`config.mk`:
```
export PLATFORM = asap7
export DESIGN_NAME = ifu
export DESIGN_NICKNAME = d
export VERILOG_FILES = /design/src/rtl/ifu.sv
export SDC_FILE = /design/constraint.sdc
export NUM_CORES = 1
export LEC_CHECK = 0
export BUFFER_PORTS_ARGS = -buffer_cell BUFx2_ASAP7_75t_R
export CORE_ASPECT_RATIO = 0.9
export CORE_MARGIN = 1.5
export CORE_UTILIZATION = 53
export CORNER = TC
export DETAILED_ROUTE_END_ITERATION = 7
export PLACE_DENSITY = 0.79
export REMOVE_ABC_BUFFERS = 1
export SLEW_MARGIN = 0
export SYNTH_ARGS = -nofsm -noshare
export SYNTH_HDL_FRONTEND = slang
export SYNTH_SLANG_ARGS = --single-unit
```
`constraint.sdc`:
```
# times in ps, capacitances in fF
create_clock -name clock -period 415 [get_ports clock]
set_input_delay 20.75 -clock clock [delete_from_list [all_inputs] [get_ports clock]]
set_output_delay 20.75 -clock clock [all_outputs]
set_load 1 [all_outputs]
```
`src/rtl/ifu.sv`:
```
// Instruction fetch unit: a three-state fetch engine with at most one outstanding
// memory request, a single-entry instruction holding register, and redirect handling.
module ifu #(
  parameter logic [31:0] RESET_PC = 32'h8000_0000
) (
  input  logic        clock,
  input  logic        reset,
  output logic        imem_req,
  output logic [31:0] imem_addr,
  input  logic        imem_gnt,
  input  logic        imem_rvalid,
  input  logic [31:0] imem_rdata,
  output logic [31:0] inst,
  output logic [31:0] inst_pc,
  output logic        inst_valid,
  input  logic        inst_ready,
  input  logic        redirect,
  input  logic [31:0] redirect_pc,
  output logic [1:0]  dbg_state
);

  typedef enum logic [1:0] {
    S_FETCH = 2'd0,
    S_WAIT  = 2'd1,
    S_HOLD  = 2'd2
  } state_t;

  // Handshakes: imem_req/imem_gnt transfer an address when both are high on a rising
  // edge; imem_rvalid returns data only while WAIT; inst_valid/inst_ready transfer inst
  // when both are high; inst_valid never drops without a transfer except on redirect.
  state_t      state_q, state_d;
  logic [31:0] pc_q, pc_d;
  logic        discard_q, discard_d;
  logic [31:0] inst_q, inst_d;
  logic [31:0] inst_pc_q, inst_pc_d;
  logic [31:0] redirect_target;

  assign redirect_target = {redirect_pc[31:2], 2'b00};

  always_ff @(posedge clock) begin
    if (reset) begin
      state_q   <= S_FETCH;
      pc_q      <= RESET_PC;
      discard_q <= 1'b0;
      inst_q    <= 32'h0;
      inst_pc_q <= 32'h0;
    end else begin
      state_q   <= state_d;
      pc_q      <= pc_d;
      discard_q <= discard_d;
      inst_q    <= inst_d;
      inst_pc_q <= inst_pc_d;
    end
  end

  always_comb begin
    state_d   = state_q;
    pc_d      = pc_q;
    discard_d = discard_q;
    inst_d    = inst_q;
    inst_pc_d = inst_pc_q;
    unique case (state_q)
      S_FETCH: begin
        if (imem_gnt) state_d = S_WAIT;
        if (redirect) begin
          pc_d = redirect_target;
          // A granted request already carries the stale address; drop its response.
          if (imem_gnt) discard_d = 1'b1;
        end
      end
      S_WAIT: begin
        if (imem_rvalid) begin
          state_d   = S_FETCH;
          discard_d = 1'b0;
          if (redirect) begin
            pc_d = redirect_target;
          end else if (!discard_q) begin
            inst_d    = imem_rdata;
            inst_pc_d = pc_q;
            state_d   = S_HOLD;
          end
        end else if (redirect) begin
          pc_d      = redirect_target;
          discard_d = 1'b1;
        end
      end
      S_HOLD: begin
        if (redirect) begin
          pc_d    = redirect_target;
          state_d = S_FETCH;
        end else if (inst_ready) begin
          pc_d    = pc_q + 32'd4;
          state_d = S_FETCH;
        end
      end
      default: state_d = S_FETCH;
    endcase
  end

  assign imem_req   = (state_q == S_FETCH);
  assign imem_addr  = pc_q;
  assign inst_valid = (state_q == S_HOLD);
  assign inst       = inst_q;
  assign inst_pc    = inst_pc_q;
  assign dbg_state  = state_q;

endmodule

```
# Yosys cells after proc, flatten, opt, wreduce, memory -nomap -nowiden
# Cells that the tools add are included.
totals:
  ff_bits: 99
  output_inout_bits: 100
op_classes:
  n_addsub: 1
  n_eq_ne: 8
  mux: 16
  bitwise_logic: 2
  reduce_logical: 8
ops:
  columns: ["operator", "count"]
  rows:
  - ["32-bit 2-to-1 mux", 3]
  - ["32-bit one-hot mux with 2 select lines", 1]
  - ["32-bit by 3-bit adder with 32-bit output, second input constant", 1]
  - ["2-bit 2-to-1 mux", 6]
  - ["4-bit AND reduction", 2]
  - ["2-bit by 1-bit inequality test with 1-bit output, second input constant", 3]
  - ["2-bit one-hot mux with 3 select lines", 1]
  - ["3-bit AND reduction", 2]
  - ["1-bit 2-to-1 mux", 4]
  - ["2-bit nonzero test", 2]
  - ["3-bit by 1-bit inequality test with 1-bit output, second input constant", 1]
  - ["3-bit inequality test, second input constant", 1]
  - ["2-bit by 1-bit == test with 1-bit output, second input constant", 1]
  - ["2-bit == test, second input constant", 1]
  - ["2-bit zero test", 1]
  - ["2-bit inequality test, second input constant", 1]
  - ["1-bit inverter", 2]
  - ["1-bit one-hot mux with 2 select lines", 1]
  - ["2-bit OR reduction", 1]

# Depth between registers and ports, before layout
# Gate-level depths: netlist of run 1.
depth:
  ltp_word: 4
  mapped_depth: 8

# Worst setup path before layout of run 1
# No wires, ideal clock.
synth_path:
  path_kind: "reg-to-reg"
  from: "register pc_q[3], in the netlist imem_addr[3]"
  to: "register pc_q[29], in the netlist imem_addr[29]"
  arrival_ps: 292.3
  t_required_ps: 394.9
  setup_slack_ps: 102.5
  stages_incl_launch_ff: 9
  n_path_buf: 3
  cell_sequence: "DFFHQNx1 > BUFx6f > OR5x1 > BUFx6f > OR4x1 > BUFx6f > OR3x2 > NAND2x1 > OA211x2"
synth_between:
  elab_chain_len: 4
synth_rtl:
  columns: ["item", "line", "text"]
  rows:
  - ["from (decl)", "32", "logic [31:0] pc_q, pc_d;"]
  - ["from (signal assigned)", "49", "pc_q <= pc_d;"]
  - ["32-bit by 3-bit adder with 32-bit output", "92", "pc_d = pc_q + 32'd4;"]
  - ["32-bit 2-to-1 mux", "91", "end else if (inst_ready) begin"]
  - ["32-bit 2-to-1 mux", "88", "if (redirect) begin"]
  - ["32-bit one-hot mux with 2 select lines", "62", "unique case (state_q)"]
# Every way passes these cells. The select of a mux whose other input is x is not followed.
# A chain may end at the register's enable or synchronous reset.

# Worst setup path in the final report of run 1
layout_path:
  from: "register pc_q[7], in the netlist imem_addr[7]"
  to: "register pc_q[29], in the netlist imem_addr[29]"
# Same word-level chain as after synthesis.

==> results.sh, run 1 <==
export IMPL_place_area_um2=81.49
export IMPL_dr_wl_m4_um=194
export IMPL_postSynthCellCount=583
export IMPL_fp_dieH_um=13.93
export IMPL_max_stage_delay_ps=78
export IMPL_hold_depth=3
export IMPL_cts_sinks=95
export IMPL_ir_worst_vdd_mv=3.181
export IMPL_drc_errors=0
export IMPL_setup_ws_ps=69.26
export IMPL_yosysTopAreaCellShare=0.3940
export IMPL_ys_types=31
export IMPL_clk_latency_ps=67
export IMPL_clkPwrFrac=0.305
export IMPL_cts_buffers=9
export IMPL_clk_transition_reported_paths_ps=28
export IMPL_num_rows=40
export IMPL_place_ws_ps=77.56
export IMPL_crit_path_start_kind="flop"
export IMPL_initial_core_util=0.5382
export IMPL_fin_crit_sh=0.8331
export IMPL_wirelength_m2_um=689
export IMPL_finalMaxSlewViolations=0
export IMPL_status="complete, no violations"
export IMPL_hp_class="input pin to flop"
export IMPL_fillers=652
export IMPL_clockBufferDepth=2
export IMPL_drive_gt1_frac=0.5197
export IMPL_switchingPower_uw=145.1
export IMPL_track_usage=0.09837
export IMPL_place_gp_congestion=0.5876
export IMPL_h_tree_depth=3
export IMPL_utilization=0.6896
export IMPL_p_sw_frac=0.2533
export IMPL_setup_viol=0
export IMPL_combPwrFrac=0.176
export IMPL_core_region_area_um2=130.6
export IMPL_first_iter_violations=155
export IMPL_ant_nets=0
export IMPL_cp_arrival_ps=407
export IMPL_wl_mm=1.804
export IMPL_cts_tree="done"
export IMPL_fp_dieW_um=15.14
export IMPL_globalRoute_totalOverflow=0
export IMPL_path_class="flop to flop"
export IMPL_synth_area_um2=70.31
export IMPL_dr_pass1_iters=4
export IMPL_routed_via_count=6169
export IMPL_ios=170
export IMPL_syn_to_final_growth_pct=28.14
export IMPL_power_frac_seq=0.520
export IMPL_fin_crit_ps=345.7
export IMPL_num_antenna_cells=0
export IMPL_yosys_warnings=1
export IMPL_grt_pass1_vias=5518
export IMPL_cp_common_cell="OR4x1"
export IMPL_fin_nets=879
export IMPL_io_buffers=163
export IMPL_synth_ff_latch_count=95
export IMPL_layout_commonest_cell="BUFx2"
export IMPL_wire_per_inst_um=2.018
export IMPL_post_cts_resized=0
export IMPL_mostFrequentLayoutCells="BUFx2, INVx1, DFFHQNx1, OA211x2, NAND2x1"
export IMPL_root_buffer="BUFx4"
export IMPL_critPathSlowestCell="DFFHQNx1"
export IMPL_m3_length_um=831
export IMPL_hold_viol_final=0
export IMPL_final_area_um2=90.09
export IMPL_dpl_hpwl_mm=1.222
export IMPL_ys_top_cells_by_area="DFFHQNx1, OA211x2, INVx1"
export IMPL_drv_cap=0
export IMPL_slew_headroom=0.4772
export IMPL_rsz0062_at_grt="false"
export IMPL_critPathMaxFanout=11
export IMPL_viasPerCell=6.900
export IMPL_post_synth_top_area_cell="DFFHQNx1"
export IMPL_fmax_mhz=2892
export IMPL_synth_seq_area_share=0.3940
export IMPL_intPower_uw=427.5
export IMPL_grt_pass1_wl_mm=2.732
export IMPL_end_kind="flop"
export IMPL_syn_avg_cell_area_um2=0.1206
export IMPL_grt_max_degree=50
export IMPL_crit_path_cell_trace="OR4x2 > OR4x1 > OR4x1 > OR3x1 > OA211x2"
export IMPL_worstMarginPinSlew_ps=167.3
export IMPL_leakagePower_nw=85.13
export IMPL_worstPathRequired_ps=477
export IMPL_die_area_um2=210.8
export IMPL_finClkSkew_ps=5.412
export IMPL_ff2ff_path_depth=5
export IMPL_power_density_nw_per_um2=6357
## metrics by stage
step / hold slack, ps / TNS (ps) / total power, mW / cells
floorplan: 15.46 / -2972 / 0.3611 / 535
global placement: 52.69 / 0 / 0.3929 / 787
detailed placement: 53.70 / 0 / 0.3944 / 787
CTS: 0.04954 / 0 / 0.5693 / 871
global route: 0.3886 / 0 / 0.5889 / 894
finish: 3.686 / 0 / 0.5727 / 894
## cells in the mapped netlist, drive strengths merged
| cell | count |
|---|---|
| DFFHQN | 95 |
| AOI211 | 3 |
| NAND2 | 50 |
| AND2 | 7 |
| AO32 | 4 |
| OA211 | 73 |
| OR5 | 7 |
| AND3 | 12 |
| AO31 | 1 |
| AO21 | 34 |
| INV | 105 |
| AO221 | 1 |
| NOR3 | 1 |
| OAI21 | 10 |
| BUF | 51 |
| TIELO | 1 |
| AOI21 | 14 |
| OA21 | 15 |
| NAND3 | 1 |
| OAI22 | 1 |
| AND5 | 1 |
| AOI221 | 5 |
| OR3 | 21 |
| NOR2 | 6 |
| OR2 | 44 |
| OR4 | 19 |
| AND4 | 1 |
## critical path: cells and delay by family (launching register included)
kind / cells / cell delay, ps
AND/OR/NAND/NOR: 4 / 223
AO/OA/AOI/OAI: 1 / 38
flip-flops: 1 / 78
## cells by family after synthesis
family,synth area share
buf+inv,0.1226
other cells,0.0006221
compound gates,0.2611
flops,0.3940
simple gates,0.2217
## layer usage
layer  GRT usage  up-vias  part of all wire
M1             -     2401                 -
M2        0.2314     3203              0.38
M3        0.1852      468              0.46
M4       0.02890       95              0.11
M5       0.03690        2             0.049
M6             0        0                 0
M7             0        -                 0
## cell type report
cell class	instances	area [um2]	area share
well taps	80	2.333	0.02589
repair buffers	263	19.36	0.2149
flip-flops and latches	95	27.70	0.3075
inverters	105	4.607	0.05114
tie cells	4	0.1750	0.001942
multi-input cells	331	33.94	0.3768
clock buffers	15	1.895	0.02104
clock inverters	1	0.07290	0.0008092
## power by group through the flow
stage	combinational, mW	sequential (mW)	clock [mW]
3_3_place_gp	0.0841	0.309	0
3_5_place_dp	0.0853	0.309	0
6_report	0.101	0.298	0.174
4_1_cts	0.0964	0.298	0.175
2_1_floorplan	0.0538	0.307	0
5_1_grt	0.106	0.299	0.185
## flip-flops by register name (all words and copies together) (netlist names)
register	cells
inst	32
inst_pc	30
discard_q	1
dbg_state	2
imem_addr	30
## path summary, 6_finish.rpt
| kind | from | end | slack (ps) |
|---|---|---|---|
| min | imem_rdata[0] | inst[0] | 4 |
| max reg2reg | imem_addr[7] | imem_addr[29] | 69 |
| max | imem_addr[7] | imem_addr[29] | 69 |
| min reg2reg | imem_addr[28] | imem_addr[28] | 69 |
## repair_timing
action | in CTS | in global routing
hold buffers | 68 | 23
setup buffers | 0 | 0
hold endpoints to repair | 53 | 23
Note: power is estimated with default switching activity, not from simulation.
==> inputs of run 2 (changes only) <==
--- a/config.mk
+++ b/config.mk
@@ -8,10 +8,10 @@
 export BUFFER_PORTS_ARGS = -buffer_cell BUFx2_ASAP7_75t_R
 export CORE_ASPECT_RATIO = 0.9
 export CORE_MARGIN = 1.5
-export CORE_UTILIZATION = 53
+export CORE_UTILIZATION = 48
 export CORNER = TC
 export DETAILED_ROUTE_END_ITERATION = 7
-export PLACE_DENSITY = 0.79
+export PLACE_DENSITY = 0.76
 export REMOVE_ABC_BUFFERS = 1
 export SLEW_MARGIN = 0
 export SYNTH_ARGS = -nofsm -noshare
==> constraint.sdc (replaced) <==
# times in ps, capacitances in fF
create_clock -name clock -period 290 [get_ports clock]
set_input_delay 14.5 -clock clock [delete_from_list [all_inputs] [get_ports clock]]
set_output_delay 14.5 -clock clock [all_outputs]
set_load 1 [all_outputs]
==> run 2 against run 1 <==
Compared with the run above: worst hold slack worse by 0.16 ps; sequential power is 40% higher; global-route usage is 0.13 points lower; final cell count is 6.0% higher; sequential cell count stayed put; count of clock-buffer cells in the layout is 3 lower; utilization is 2.8 points lower; register-to-register slack worse by 68 ps; critical path type unchanged; largest power group unchanged.
==> results.sh, run 2 (synthesis gave the netlist of run 1 again) <==
export IMPL_end_kind="flop"
export IMPL_num_antenna_cells=0
export IMPL_syn_to_final_growth_pct=36.00
export IMPL_layout_commonest_cell="BUFx2"
export IMPL_critPathMaxFanout=6
export IMPL_viasPerCell=6.696
export IMPL_power_density_nw_per_um2=9111
export IMPL_hold_path_endpoint="imem_addr[17]"
export IMPL_io_buffers=163
export IMPL_hold_viol_final=0
export IMPL_slew_headroom=0.6080
export IMPL_num_rows=42
export IMPL_regToRegEndpoint="imem_addr[25]"
export IMPL_wirelength_m2_um=711
export IMPL_cp_arrival_ps=352
export IMPL_hold_depth=5
export IMPL_r2r_start="imem_addr[2]"
export IMPL_cts_buffers=9
export IMPL_ios=170
export IMPL_worstMarginPinSlew_ps=125.4
export IMPL_drive_gt1_frac=0.5486
export IMPL_globalRoute_totalOverflow=0
export IMPL_fin_crit_ps=288.6
export IMPL_die_area_um2=228.2
export IMPL_mostFrequentLayoutCells="BUFx2, INVx1, DFFHQNx1, OA211x2, NAND2x1"
export IMPL_dr_pass1_iters=4
export IMPL_cts_sinks=95
export IMPL_wire_per_inst_um=1.954
export IMPL_hold_start="redirect_pc[17]"
export IMPL_cts_tree="done"
export IMPL_root_buffer="BUFx4"
export IMPL_first_iter_violations=169
export IMPL_routed_via_count=6348
export IMPL_clk_transition_reported_paths_ps=32
export IMPL_m3_length_um=870
export IMPL_place_ws_ps=-1.992
export IMPL_fmax_mhz=3465
export IMPL_finalMaxSlewViolations=0
export IMPL_initial_core_util=0.4865
export IMPL_r2r_setup_slack_ps=1
export IMPL_place_area_um2=85.05
export IMPL_largest_register_ffs=32
export IMPL_path_class="flop to flop"
export IMPL_wl_mm=1.852
export IMPL_drv_cap=0
export IMPL_ant_nets=0
export IMPL_track_usage=0.09707
export IMPL_fin_setup_tns_ps=0
export IMPL_dr_wl_m4_um=210
export IMPL_worstPathRequired_ps=354
export IMPL_drc_errors=0
export IMPL_hp_class="input pin to flop"
export IMPL_grt_pass1_vias=5998
export IMPL_h_tree_depth=3
export IMPL_ir_worst_vdd_mv=5.210
export IMPL_clk_latency_ps=67
export IMPL_fp_dieH_um=14.48
export IMPL_clockBufferDepth=2
export IMPL_fin_crit_sh=0.9953
export IMPL_crit_path_start_kind="flop"
export IMPL_setup_ws_ps=1.374
export IMPL_fp_dieW_um=15.76
export IMPL_dpl_hpwl_mm=1.328
export IMPL_status="complete, no violations"
export IMPL_finClkSkew_ps=4.913
export IMPL_grt_pass1_wl_mm=2.913
export IMPL_leakagePower_nw=93.86
export IMPL_place_gp_congestion=0.5498
export IMPL_setup_viol=0
export IMPL_grt_max_degree=45
export IMPL_fin_nets=929
export IMPL_final_area_um2=95.62
export IMPL_core_region_area_um2=144.5
export IMPL_rsz0062_at_grt="true"
export IMPL_ff2ff_path_depth=6
export IMPL_fillers=738
[run 2: changes by cell type in the layout (fill, tap and decap cells not counted), sizes merged]
cell,change
INV,+1
CKINVDC,+2
BUF,+47
[run 2: per-layer routing]
metal  track usage  part of all wire  up-vias
M6               0                 0        0
M7               0                 0        -
M5         0.02067             0.032        0
M1               -                 -     2501
M3          0.1920              0.47      460
M2          0.2187              0.38     3311
M4         0.04104              0.11       76
[run 2: layout make-up]
class,instances,area [um2],area share
multi-input cells,331,33.96,0.3551
flip-flops and latches,95,27.70,0.2897
repair buffers,313,23.97,0.2507
inverters,105,4.607,0.04819
well taps,84,2.449,0.02562
clock buffers,12,1.866,0.01952
clock inverters,4,0.8894,0.009302
tie cells,4,0.1750,0.001830
[run 2: worst max path at each step]
stage	startpoint	end	slack [ps]	depth (start not counted)
detailed placement	imem_addr[6]	imem_addr[22]	-2	6
floorplan	dbg_state[0]	inst[0]	-183	4
finish	imem_addr[2]	imem_addr[25]	1	6
global route	imem_addr[5]	imem_addr[25]	-7	6
global placement	imem_addr[6]	imem_addr[22]	3	6
CTS	imem_addr[6]	imem_addr[22]	0.4	6
[run 2: critical path, stage by stage (launching register included)]
cell and delay (ps):
DFFHQNx1 57, OR5x1 57, OR4x1 56, BUFx3 33
OR3x1 33, AND3x1 18, OA211x2 30
[run 2: per-stage QoR]
step	hold slack, ps	total power [mW]	cells	utilization
2_1_floorplan	9.209	0.5167	535	-
3_3_place_gp	46.60	0.5739	825	0.5885
3_5_place_dp	47.71	0.5761	825	0.5885
4_1_cts	0.07167	0.8726	947	0.6610
5_1_grt	0.04651	0.8927	948	0.6616
6_report	3.522	0.8711	948	0.6616
[run 2: repair_timing]
action,4_1_cts,5_1_grt
setup buffers,0,0
resized for setup,0,1
pin swaps,1,8
hold endpoints to repair,58,1
hold buffers,106,1
endpoints found under the setup margin,3,11
[run 2: power breakdown]
group | switching, mW | internal (mW) | total (mW)
combinational | 0.0737 | 0.0927 | 0.167
clock | 0.148 | 0.138 | 0.287
sequential | 0.00998 | 0.408 | 0.418
==> inputs of run 3 (changes only) <==
--- a/config.mk
+++ b/config.mk
@@ -8,10 +8,11 @@
 export BUFFER_PORTS_ARGS = -buffer_cell BUFx2_ASAP7_75t_R
 export CORE_ASPECT_RATIO = 0.9
 export CORE_MARGIN = 1.5
-export CORE_UTILIZATION = 48
+export CORE_UTILIZATION = 49
 export CORNER = TC
+export CTS_BUF_LIST = BUFx4_ASAP7_75t_R BUFx8_ASAP7_75t_R
 export DETAILED_ROUTE_END_ITERATION = 7
-export PLACE_DENSITY = 0.76
+export PLACE_DENSITY = 0.77
 export REMOVE_ABC_BUFFERS = 1
 export SLEW_MARGIN = 0
 export SYNTH_ARGS = -nofsm -noshare
==> run 3 against run 2 <==
Compared with the run above: utilization increased by 1.4 points; routed wire length decreased by 0.22%; design area decreased by 1.6%; count of clock-buffer cells in the layout increased by 1; critical endpoint is now imem_addr[29]; highest routed layer unchanged.
==> results.sh, run 3 (synthesis gave the netlist of run 1 again) <==
export IMPL_clkPwrFrac=0.280
export IMPL_cp_num_buf_inv=0
export IMPL_num_antenna_cells=0
export IMPL_clk_transition_reported_paths_ps=27
export IMPL_fin_crit_ps=287.1
export IMPL_dr_pass1_iters=4
export IMPL_drv_cap=0
export IMPL_hold_depth=5
export IMPL_cts_tree="done"
export IMPL_power_frac_seq=0.517
export IMPL_viasPerCell=6.742
export IMPL_crit_path_cell_trace="OR5x1 > OR4x2 > OR4x1 > OR3x1 > OA211x2"
export IMPL_ios=170
export IMPL_fmax_mhz=3484
export IMPL_hold_start="redirect_pc[4]"
export IMPL_first_iter_violations=113
export IMPL_status="complete, no violations"
export IMPL_grt_pass1_wl_mm=2.903
export IMPL_ant_nets=0
export IMPL_num_rows=41
export IMPL_max_stage_delay_ps=58
export IMPL_routed_via_count=6317
export IMPL_mostFrequentLayoutCells="BUFx2, INVx1, DFFHQNx1, OA211x2, NAND2x1"
export IMPL_syn_to_final_growth_pct=33.87
export IMPL_drive_gt1_frac=0.5462
export IMPL_hp_class="input pin to flop"
export IMPL_place_gp_congestion=0.5510
export IMPL_path_delay_family="simple AND/OR/NAND/NOR gates"
export IMPL_track_usage=0.09804
export IMPL_dpl_hpwl_mm=1.285
export IMPL_hold_path_endpoint="imem_addr[4]"
export IMPL_combPwrFrac=0.203
export IMPL_clk_latency_ps=65
export IMPL_place_ws_ps=-0.5898
export IMPL_fin_crit_sh=0.9898
export IMPL_critPathMaxFanout=7
export IMPL_slew_headroom=0.6547
export IMPL_power_density_nw_per_um2=8598
export IMPL_p_sw_frac=0.2595
export IMPL_critPathSlowestCell="OR5x1"
export IMPL_path_class="flop to flop"
export IMPL_grt_pass1_vias=5880
export IMPL_setup_ws_ps=2.945
export IMPL_root_buffer="BUFx4"
export IMPL_globalRoute_totalOverflow=0
export IMPL_finalMaxSlewViolations=0
export IMPL_cp_arrival_ps=349
export IMPL_regToRegEndpoint="imem_addr[29]"
export IMPL_io_buffers=163
export IMPL_drc_errors=0
export IMPL_initial_core_util=0.5048
export IMPL_wl_mm=1.848
export IMPL_setup_viol=0
export IMPL_ir_worst_vdd_mv=3.014
export IMPL_rsz0062_at_grt="true"
export IMPL_fillers=704
export IMPL_worstPathRequired_ps=352
export IMPL_utilization=0.6757
export IMPL_intPower_uw=599.1
export IMPL_h_tree_depth=3
export IMPL_fin_nets=920
export IMPL_finClkSkew_ps=4.477
export IMPL_grt_max_degree=50
export IMPL_r2r_setup_slack_ps=3
export IMPL_end_kind="flop"
export IMPL_cts_buffers=9
export IMPL_wire_per_inst_um=1.972
export IMPL_leakagePower_nw=92.77
export IMPL_clockBufferDepth=2
export IMPL_hold_viol_final=0
export IMPL_layout_commonest_cell="BUFx2"
export IMPL_cts_sinks=95
export IMPL_r2r_start="imem_addr[6]"
export IMPL_die_area_um2=224.4
export IMPL_ff2ff_path_depth=5
export IMPL_fp_dieW_um=15.63
export IMPL_largest_register_ffs=32
export IMPL_core_region_area_um2=139.3
export IMPL_switchingPower_uw=210.0
export IMPL_worstMarginPinSlew_ps=110.5
export IMPL_crit_path_start_kind="flop"
export IMPL_fp_dieH_um=14.36
-- run 3: cell count changes in the layout (fill, tap and decap cells not counted), sizes merged --
cell / delta
CKINVDC: -2
INV: +1
BUF: -8
-- run 3: metrics by stage --
step | cells | setup TNS, ps | cell area (um2) | hold slack [ps] | power (mW)
2_1_floorplan | 535 | -11639 | 66.41 | 9.209 | 0.5167
3_3_place_gp | 820 | 0 | 84.84 | 46.66 | 0.5737
3_5_place_dp | 820 | -0.8014 | 84.84 | 47.12 | 0.5757
4_1_cts | 933 | 0 | 93.71 | 0.3933 | 0.8095
5_1_grt | 937 | -12.52 | 94.11 | 2.050 | 0.8324
6_report | 937 | 0 | 94.11 | 4.638 | 0.8092
-- run 3: worst max path at each step --
stage	end	slack, ps	startpoint	depth (start not counted)
after floorplan	inst[0]	-183	dbg_state[0]	4
after global placement	imem_addr[22]	2	imem_addr[6]	6
after detailed placement	imem_addr[23]	-0.6	imem_addr[6]	6
after CTS	imem_addr[22]	0.6	imem_addr[2]	6
after global routing	imem_addr[22]	-5	imem_addr[6]	6
final	imem_addr[29]	3	imem_addr[6]	5
-- run 3: power groups by stage --
stage	sequential (mW)	combinational [mW]	clock [mW]
final	0.418	0.164	0.227
after global routing	0.419	0.173	0.241
after CTS	0.418	0.164	0.228
after detailed placement	0.435	0.141	0
after global placement	0.434	0.140	0
after floorplan	0.440	0.0770	0
-- run 3: cell type report --
cell class | count | area, um2 | area share
clock buffer | 13 | 1.545 | 0.01642
tie | 4 | 0.1750 | 0.001859
sequential | 95 | 27.72 | 0.2945
inverter | 105 | 4.607 | 0.04895
timing repair buffer | 304 | 23.52 | 0.2499
multi-input combinational | 331 | 33.97 | 0.3610
tap | 82 | 2.391 | 0.02541
clock inverter | 3 | 0.1895 | 0.002014
-- run 3: per-layer routing --
layer / global-route usage / vias up / wire (um)
M2: 0.2253 / 3296 / 696
M5: 0.02946 / 0 / 69
M1: - / 2483 / -
M3: 0.1881 / 458 / 858
M7: 0 / - / 0
M4: 0.03634 / 80 / 223
M6: 0 / 0 / 0
-- run 3: worst min-delay path: stages --
cell and delay (ps):
BUFx2 15, BUFx2 17, NAND2x1 10, AO21x1 19, AOI21x1 10
-- run 3: timing repair --
action                                  CTS  global route
hold endpoints to repair                 58             2
gates resized for setup                   1             4
endpoints found under the setup margin    1            40
hold buffers                             97             1
pin swaps                                 4             4
setup buffers                             0             3
